File: src/rtl/spi_rdid_slave.sv
// SPI mode-0 responder emulating the RDID path of an M25P16-style flash.
// Optional RDSR (opcode 8'h05) support is enabled by defining SPI_SLAVE_RDSR_EN.
module spi_rdid_slave #(
  parameter logic [23:0] JEDEC_ID   = 24'h202015,
  parameter logic [7:0]  CMD_RDID   = 8'h9F,
  parameter bit          AUTO_REARM = 1'b0
) (
  input  logic       clk,
  input  logic       reset,
  input  logic       SPICLK,
  input  logic       SPIMOSI,
  input  logic       SPISS_N,
`ifdef SPI_SLAVE_RDSR_EN
  input  logic [7:0] status_in,
`endif
  output logic       SPIMISO,
  output logic       cmd_valid,
  output logic [7:0] cmd_byte,
  output logic       busy
);

`ifdef SPI_SLAVE_RDSR_EN
  localparam logic [7:0] CMD_RDSR = 8'h05;
`endif

  typedef enum logic [2:0] {
    S_IDLE,
    S_CMD,
    S_RESP,
    S_RESP_SR,
    S_DONE,
    S_IGNORE
  } state_t;

  state_t      state_q;
  logic [1:0]  sclk_q;
  logic        sclk_prev_q;
  logic [1:0]  mosi_q;
  logic [1:0]  ss_n_q;
  logic [6:0]  cmd_sr_q;
  logic [23:0] id_sr_q;
  logic [4:0]  bit_cnt_q;
  logic        miso_q;
  logic        cmd_valid_q;
  logic [7:0]  cmd_byte_q;

  logic        sclk_s, mosi_s, ss_n_s;
  logic        rise, fall;
  logic [7:0]  cmd_d;
  logic [4:0]  resp_len;

  assign sclk_s = sclk_q[1];
  assign mosi_s = mosi_q[1];
  assign ss_n_s = ss_n_q[1];
  assign rise   = sclk_s & ~sclk_prev_q;
  assign fall   = ~sclk_s & sclk_prev_q;
  assign cmd_d  = {cmd_sr_q, mosi_s};
  // Status responses are one byte long; the ID response is three.
  assign resp_len = (state_q == S_RESP_SR) ? 5'd8 : 5'd24;

  always_ff @(posedge clk) begin
    if (reset) begin
      sclk_q      <= 2'b00;
      sclk_prev_q <= 1'b0;
      mosi_q      <= 2'b00;
      ss_n_q      <= 2'b11;
      state_q     <= S_IDLE;
      cmd_sr_q    <= 7'h00;
      id_sr_q     <= 24'h000000;
      bit_cnt_q   <= 5'd0;
      miso_q      <= 1'b0;
      cmd_valid_q <= 1'b0;
      cmd_byte_q  <= 8'h00;
    end else begin
      sclk_q      <= {sclk_q[0], SPICLK};
      sclk_prev_q <= sclk_s;
      mosi_q      <= {mosi_q[0], SPIMOSI};
      ss_n_q      <= {ss_n_q[0], SPISS_N};
      cmd_valid_q <= 1'b0;

      // Deselect has priority over any SPICLK edge seen in the same clk.
      if (ss_n_s) begin
        state_q   <= S_IDLE;
        miso_q    <= 1'b0;
        bit_cnt_q <= 5'd0;
      end else begin
        case (state_q)
          S_IDLE: begin
            state_q   <= S_CMD;
            bit_cnt_q <= 5'd0;
          end

          S_CMD: begin
            if (rise) begin
              cmd_sr_q <= cmd_d[6:0];
              if (bit_cnt_q == 5'd7) begin
                cmd_byte_q  <= cmd_d;
                cmd_valid_q <= 1'b1;
                bit_cnt_q   <= 5'd0;
                if (cmd_d == CMD_RDID) begin
                  state_q <= S_RESP;
                  id_sr_q <= JEDEC_ID;
                end
`ifdef SPI_SLAVE_RDSR_EN
                else if (cmd_d == CMD_RDSR) begin
                  state_q <= S_RESP_SR;
                  id_sr_q <= {status_in, 16'h0000};
                end
`endif
                else begin
                  state_q <= S_IGNORE;
                end
              end else begin
                bit_cnt_q <= bit_cnt_q + 5'd1;
              end
            end
          end

          S_RESP, S_RESP_SR: begin
            if (fall && (bit_cnt_q != resp_len)) begin
              miso_q    <= id_sr_q[23];
              id_sr_q   <= {id_sr_q[22:0], 1'b0};
              bit_cnt_q <= bit_cnt_q + 5'd1;
            end else if (rise && (bit_cnt_q == resp_len)) begin
              // Master has sampled the last bit on this rise.
              miso_q    <= 1'b0;
              bit_cnt_q <= 5'd0;
              state_q   <= AUTO_REARM ? S_CMD : S_DONE;
            end
          end

          default: begin
            miso_q <= 1'b0;
          end
        endcase
      end
    end
  end

  assign SPIMISO   = miso_q;
  assign cmd_valid = cmd_valid_q;
  assign cmd_byte  = cmd_byte_q;
  assign busy      = (state_q != S_IDLE);

endmodule

File: config.mk
export PLATFORM = ihp-sg13g2
export DESIGN_NAME = spi_rdid_slave
export DESIGN_NICKNAME = d
export VERILOG_FILES = /design/src/rtl/spi_rdid_slave.sv
export SDC_FILE = /design/constraint.sdc
export NUM_CORES = 1
export LEC_CHECK = 0
export BUFFER_PORTS_ARGS = -buffer_cell sg13g2_buf_1
export CORE_UTILIZATION = 44
export DETAILED_ROUTE_END_ITERATION = 10
export GPL_ROUTABILITY_DRIVEN = 0
export GPL_TIMING_DRIVEN = 0
export MAX_ROUTING_LAYER = Metal4
export PLACE_DENSITY = 0.71
export SKIP_CTS_REPAIR_TIMING = 1
export SLEW_MARGIN = 20
export SYNTH_ARGS = -nofsm -noshare
export SYNTH_HDL_FRONTEND = slang
export SYNTH_SLANG_ARGS = --single-unit
File: constraint.sdc
create_clock -name clk -period 2.05 [get_ports clk]
set_input_delay 0.1025 -clock clk [delete_from_list [all_inputs] [get_ports clk]]
set_output_delay 0.1025 -clock clk [all_outputs]
set_load 0.02 [all_outputs]
==> results.toml, run 1 <==
[power_and_ir_drop]
p_seq_share_pct = 77.7
p_sw_mw = 0.251
ir_worst_vdd_uv = 2110
p_sw_share_pct = 13.2
combPwrFrac_pct = 2.4
total_power_mw = 1.90
leakage_nw = 301
power.internal_mw = 1.65
clkPwrFrac_pct = 19.9
p_per_area_nw_per_um2 = 350

[flow_run]
cap_viol_max_count = 0

[critical_path]
cp.required_ns = 2.16
crit_fanout = 8
start_kind = "register"
critPathKind = "reg -> reg"
endpoint_kind = "register"
cp_data_arrival_time_ns = 1.80

[routing]
drtIter0Drc = 84
drtAntennaViolNets = 0
route.detailed.drc = 0
routed-wl-metal3_mm = 2.91
drt_first_pass_iters = 4
vias = 1968
via_per_inst = 5.35
routed_wl_mm = 7.26
dr_wl_metal4_um = 73
wl_metal2_mm = 4.28
wl_per_cell_um = 19.7

[clock_tree]
cts.clk_slew.worst_paths_ns = 0.05
cts_buffer_depth = 2
cts_tree = "built"
clock_sinks = 56
clockRootBuffer = "buf_4"
cts_max_level = 3
numCtsBuffers = 9
clock_latency_ns = 0.23

[logic_synthesis]
syn_area_um2 = 4680
synth.top_cells.by_count = "dfrbpq_1 (56), nand2_1 (54), a21oi_1 (39)"
synth_mux_area_share_pct = 0.776
yosysTopAreaCellShare_pct = 58.6
synthSimpleGateAreaFrac_pct = 26.4
synth_area_leaders = "dfrbpq_1 (59%), nand2_1 (8.4%), a21oi_1 (7.6%), nand2b_1 (5.4%), nand3_1 (2.5%)"
synth-xor-area-share_pct = 0.310
ys_seq_elements = 56
synth_top_area_cell = "dfrbpq_1"
synth.most_common_cell = "dfrbpq_1"
ys.flop_type = "dfrbpq_1"
synth_compound_area_share_pct = 11.4
synthCells = 275
ys_types = 24
avgSynthCellArea_um2 = 17.0
ys_warn_count = 1
synth_comb_area_leader = "simple AND/OR/NAND/NOR gates"
yosysSeqAreaShare_pct = 58.6

[sta]
worstMarginPinSlew_ns = 0.342
clock_skew_ns = 0.00431
finalSetupTns_ns = 0
setup-violations-final = 0
fin_crit_ns = 1.70
grt_setup_unrepaired = "false"
drv_slew = 0
drv_fanout = 0
clock.fmax_mhz = 590
hold_violations = 0
period_share_pct = 82.7
relSlewSlack_pct = 86.4

[global_route]
grt_pass1_vias = 2053
grt_usage_pct = 7.79
grt_pass1_wl_mm = 12.3
antenna_found_initial = 0
gr-total-overflow = 0
grt_max_degree = 9

[floorplanning]
fp.dieH_um = 138
die_width_um = 138
start_util_pct = 46.4
ios = 16
nWellTaps = 0
design.core.area_um2 = 10100
dieArea_um2 = 19100
fp-row-count = 26

[outcome]
status = "finished, final reports clean"

[final_layout]
fillers = 599
final_nets = 375
syn_to_final_growth_pct = 16.0
drive_gt1_share_pct = 4.08
antenna_cells = 0

[place]
io_buffers = 15
dp_hpwl_mm = 5.57

[min_path]
hold_path_class = "in -> reg"
worst max-delay path: stages, from the launching register on:
cell      delay (ns)
dfrbpq_1        0.25
nand3_1         0.15
nor3_1          0.19
nand2_1         0.11
a221oi_1        0.33
buf_2           0.18
buf_1           0.17
nand2b_1        0.11
a21oi_1         0.06
cell usage in the layout (no fill, tap or decap), types with 4 or more instances in the layout:
master / synthesis / layout
nand3_1: 13 / 13
buf_1: 11 / 39
nand2_1: 54 / 54
buf_4: 0 / 9
nor2_1: 13 / 13
and2_1: 4 / 4
or2_1: 7 / 7
tiehi: 1 / 56
nand2b_1: 28 / 28
nor2b_1: 10 / 10
a22oi_1: 5 / 5
o21ai_1: 12 / 12
dfrbpq_1: 56 / 56
nor3_1: 4 / 4
a21oi_1: 39 / 39
flip-flops by register name, summed over array words and instances (netlist names):
| name | count |
|---|---|
| cmd_byte | 8 |
| state_q | 3 |
| id_sr_q | 24 |
| sclk_q | 2 |
| mosi_q | 2 |
| SPIMISO | 1 |
| ss_n_q | 2 |
| cmd_valid | 1 |
| sclk_prev_q | 1 |
| cmd_sr_q | 7 |
| bit_cnt_q | 5 |
cell families after synthesis:
| kind of cell | Yosys count |
|---|---|
| AOI/OAI and AO/OA | 57 |
| xor gates and xnor gates | 1 |
| muxes | 2 |
| buffers and inverters | 15 |
| and+or+nand+nor | 143 |
| other | 1 |
| DFF | 56 |
per-layer routing:
layer   vias to the layer above  track usage, %  part of all wire, %
Metal5                        -               -                    0
Metal4                        0               0                  1.0
Metal3                       15            8.14                   40
Metal2                      848            15.1                   59
Metal1                     1105               -                    -
power by group through the flow:
stage	clock network, mW	logic, mW	registers [mW]
6_report	0.378	0.0458	1.48
3_5_place_dp	0	0.0426	1.50
2_1_floorplan	0	0.0309	1.50
3_3_place_gp	0	0.0396	1.50
4_1_cts	0.396	0.0426	1.48
5_1_grt	0.426	0.0532	1.47
cell type report:
type                            instances  area (um2)  share of cell area [%]
Tie cell                               56         406                    7.49
Buffer                                 13        98.0                    1.80
Multi-Input combinational cell        203        1820                    33.5
Timing Repair Buffer                   29         220                    4.04
Inverter                                2        10.9                   0.201
Clock buffer                            9         131                    2.41
Sequential cell                        56        2740                    50.5
stage by stage:
stage | worst slack, ns | instance area (um2) | hold slack [ns] | util (%) | cells
after floorplan | 0.820 | 5080 | 0.193 | - | 330
after global placement | 0.531 | 5190 | 0.248 | 51.4 | 345
after detailed placement | 0.381 | 5280 | 0.252 | 52.3 | 358
after CTS | 0.354 | 5410 | 0.00213 | 53.6 | 367
after global routing | 0.200 | 5430 | 0.00613 | 53.8 | 368
final | 0.354 | 5430 | 0.0184 | 53.8 | 368
final timing paths:
| check | startpoint | end | slack, ns | depth (start not counted) |
|---|---|---|---|---|
| worst min-delay path | SPIMOSI | mosi_q[0] | 0.02 | 2 |
| worst max-delay path | bit_cnt_q[1] | id_sr_q[6] | 0.35 | 8 |
| worst max register to register | bit_cnt_q[1] | id_sr_q[6] | 0.35 | 8 |
| worst min register to register | sclk_q[0] | sclk_q[1] | 0.26 | 1 |
(Power assumes the default switching activity.)
==> run 2, diff against run 1 <==
==> constraint.sdc (replaced) <==
create_clock -name clk -period 1.6 [get_ports clk]
set_input_delay 0.08 -clock clk [delete_from_list [all_inputs] [get_ports clk]]
set_output_delay 0.08 -clock clk [all_outputs]
set_load 0.02 [all_outputs]
==> results.toml, run 2 (synthesized netlist as in run 1, its figures left out) <==
[routing]
via_per_inst = 5.33
drtIter0Drc = 96
routed-wl-metal3_mm = 2.93
wl_per_cell_um = 19.5
route.detailed.drc = 0
vias = 2011
dr_wl_metal4_um = 163
routed_wl_mm = 7.36
drtAntennaViolNets = 0
drt_first_pass_iters = 4
wl_metal2_mm = 4.27

[final_layout]
drive_gt1_share_pct = 5.31
multiInputGateArea_um2 = 1830
seq_area_um2 = 2750
syn_to_final_growth_pct = 18.1
final_nets = 384
layout_commonest_cell = "tiehi"
fillers = 586
largest_reg_flops = 24
final_cell_mix = "tiehi (56), dfrbpq_1 (55), nand2_1 (54)"
top_register = "id_sr_q"
antenna_cells = 0
final_cell_area_um2 = 5530
post-route-util_pct = 54.7

[critical_path]
max_stage_delay_ns = 0.23
r2r_start = "cmd_sr_q[0]"
start_kind = "register"
cp_slowest_cell = "dfrbpq_1"
worstPathCellList = "nand4_1 > nor4_2 > nand2_1 > a221oi_1 > buf_2 > buf_2 > buf_2 > nand2b_1 > a21oi_1"
critPathMostFrequentCell = "buf_2"
r2r-end = "id_sr_q[23]"
cp_data_arrival_time_ns = 1.63
endpoint_kind = "register"
critPathKind = "reg -> reg"
cp.required_ns = 1.71
ff2ff_path_depth = 9
rrSetupSlack_ns = 0.08
crit_fanout = 8

[sta]
relSlewSlack_pct = 88.2
drv_slew = 0
clock_skew_ns = 0.00502
period_share_pct = 94.9
fin_crit_ns = 1.52
hold_violations = 0
clock.fmax_mhz = 658
worstMarginPinSlew_ns = 0.297
drv_fanout = 0
finalSetupTns_ns = 0
layout_setup_ws_ns = 0.0811
setup-violations-final = 0

[global_route]
gr-total-overflow = 0
antenna_found_initial = 0
grt_max_degree = 9
grt_usage_pct = 7.79
grt_pass1_vias = 2053
grt_pass1_wl_mm = 12.3

[power_and_ir_drop]
p_sw_mw = 0.323
clkPwrFrac_pct = 19.9
ir_worst_vdd_uv = 2600
p_per_area_nw_per_um2 = 441
p_seq_share_pct = 77.6
combPwrFrac_pct = 2.5
leakage_nw = 298
power.internal_mw = 2.12
p_sw_share_pct = 13.2
total_power_mw = 2.44

[min_path]
hold_path_class = "in -> reg"
whs_endpoint = "cmd_byte[0]"
min-delay-start = "reset"
hold_depth = 3

[place]
io_buffers = 15
post_dp_cell_area_um2 = 5280
detailedPlace.worstSlack_ns = -0.0685
dp_hpwl_mm = 5.57

[floorplanning]
dieArea_um2 = 19100
fp.dieH_um = 138
nWellTaps = 0
die_width_um = 138
design.core.area_um2 = 10100
fp-row-count = 26
ios = 16
start_util_pct = 46.4

[clock_tree]
cts_max_level = 3
cts_tree = "built"
clock_sinks = 56
clockRootBuffer = "buf_4"
cts.clk_slew.worst_paths_ns = 0.05
numCtsBuffers = 9
clock_latency_ns = 0.23
cts_buffer_depth = 2

[outcome]
status = "finished, final reports clean"

[flow_run]
cap_viol_max_count = 0
==> run 2: changes by cell type in the layout (fill, tap and decap cells not counted) <==
| cell | delta |
|---|---|
| nor3_1 | -1 |
| buf_1 | +4 |
| dfrbpq_2 | +1 |
| buf_2 | +3 |
| nor3_2 | +1 |
| dlygate4sd3_1 | +2 |
| dfrbpq_1 | -1 |
==> run 2: layout make-up <==
type | instances | area share (%)
Clock buffer | 9 | 2.36
Tie cell | 56 | 7.35
Inverter | 2 | 0.197
Multi-Input combinational cell | 203 | 33.1
Buffer | 13 | 1.77
Sequential cell | 56 | 49.7
Timing Repair Buffer | 38 | 5.58
==> run 2: worst max path at each step <==
| stage | slack, ns | cells past startpoint | end | from |
|---|---|---|---|---|
| after floorplan | 0.37 | 7 | id_sr_q[23] | state_q[1] |
| final | 0.08 | 9 | id_sr_q[23] | cmd_sr_q[0] |
| after detailed placement | -0.07 | 8 | id_sr_q[6] | cmd_sr_q[2] |
| after global placement | 0.08 | 7 | id_sr_q[7] | state_q[0] |
| after global routing | -0.05 | 9 | id_sr_q[15] | cmd_sr_q[2] |
| after CTS | -0.1 | 8 | id_sr_q[6] | cmd_sr_q[2] |
==> run 2: power groups by stage <==
stage	clock network (mW)	registers (mW)	logic, mW
after detailed placement	0	1.92	0.0545
after CTS	0.507	1.89	0.0545
after global placement	0	1.92	0.0507
after floorplan	0	1.92	0.0396
final	0.485	1.89	0.0614
after global routing	0.545	1.89	0.0714
==> run 2: through the flow <==
stage | hold WS, ns | std cells
5_1_grt | 0.113 | 377
3_3_place_gp | 0.230 | 345
2_1_floorplan | 0.170 | 330
6_report | 0.0972 | 377
4_1_cts | -0.0204 | 367
3_5_place_dp | 0.231 | 358
==> run 2: routing by layer <==
metal	global-route usage [%]	part of all wire [%]
Metal5	-	0
Metal4	0	2.2
Metal3	8.14	40
Metal2	15.1	58
==> run 2: critical path, delay by kind of cell (launching register included) <==
kind | cells | cell delay [ns]
buffers and inverters | 3 | 0.35
AND/OR/NAND/NOR | 4 | 0.59
flip-flops | 1 | 0.23
AO/OA/AOI/OAI | 2 | 0.22
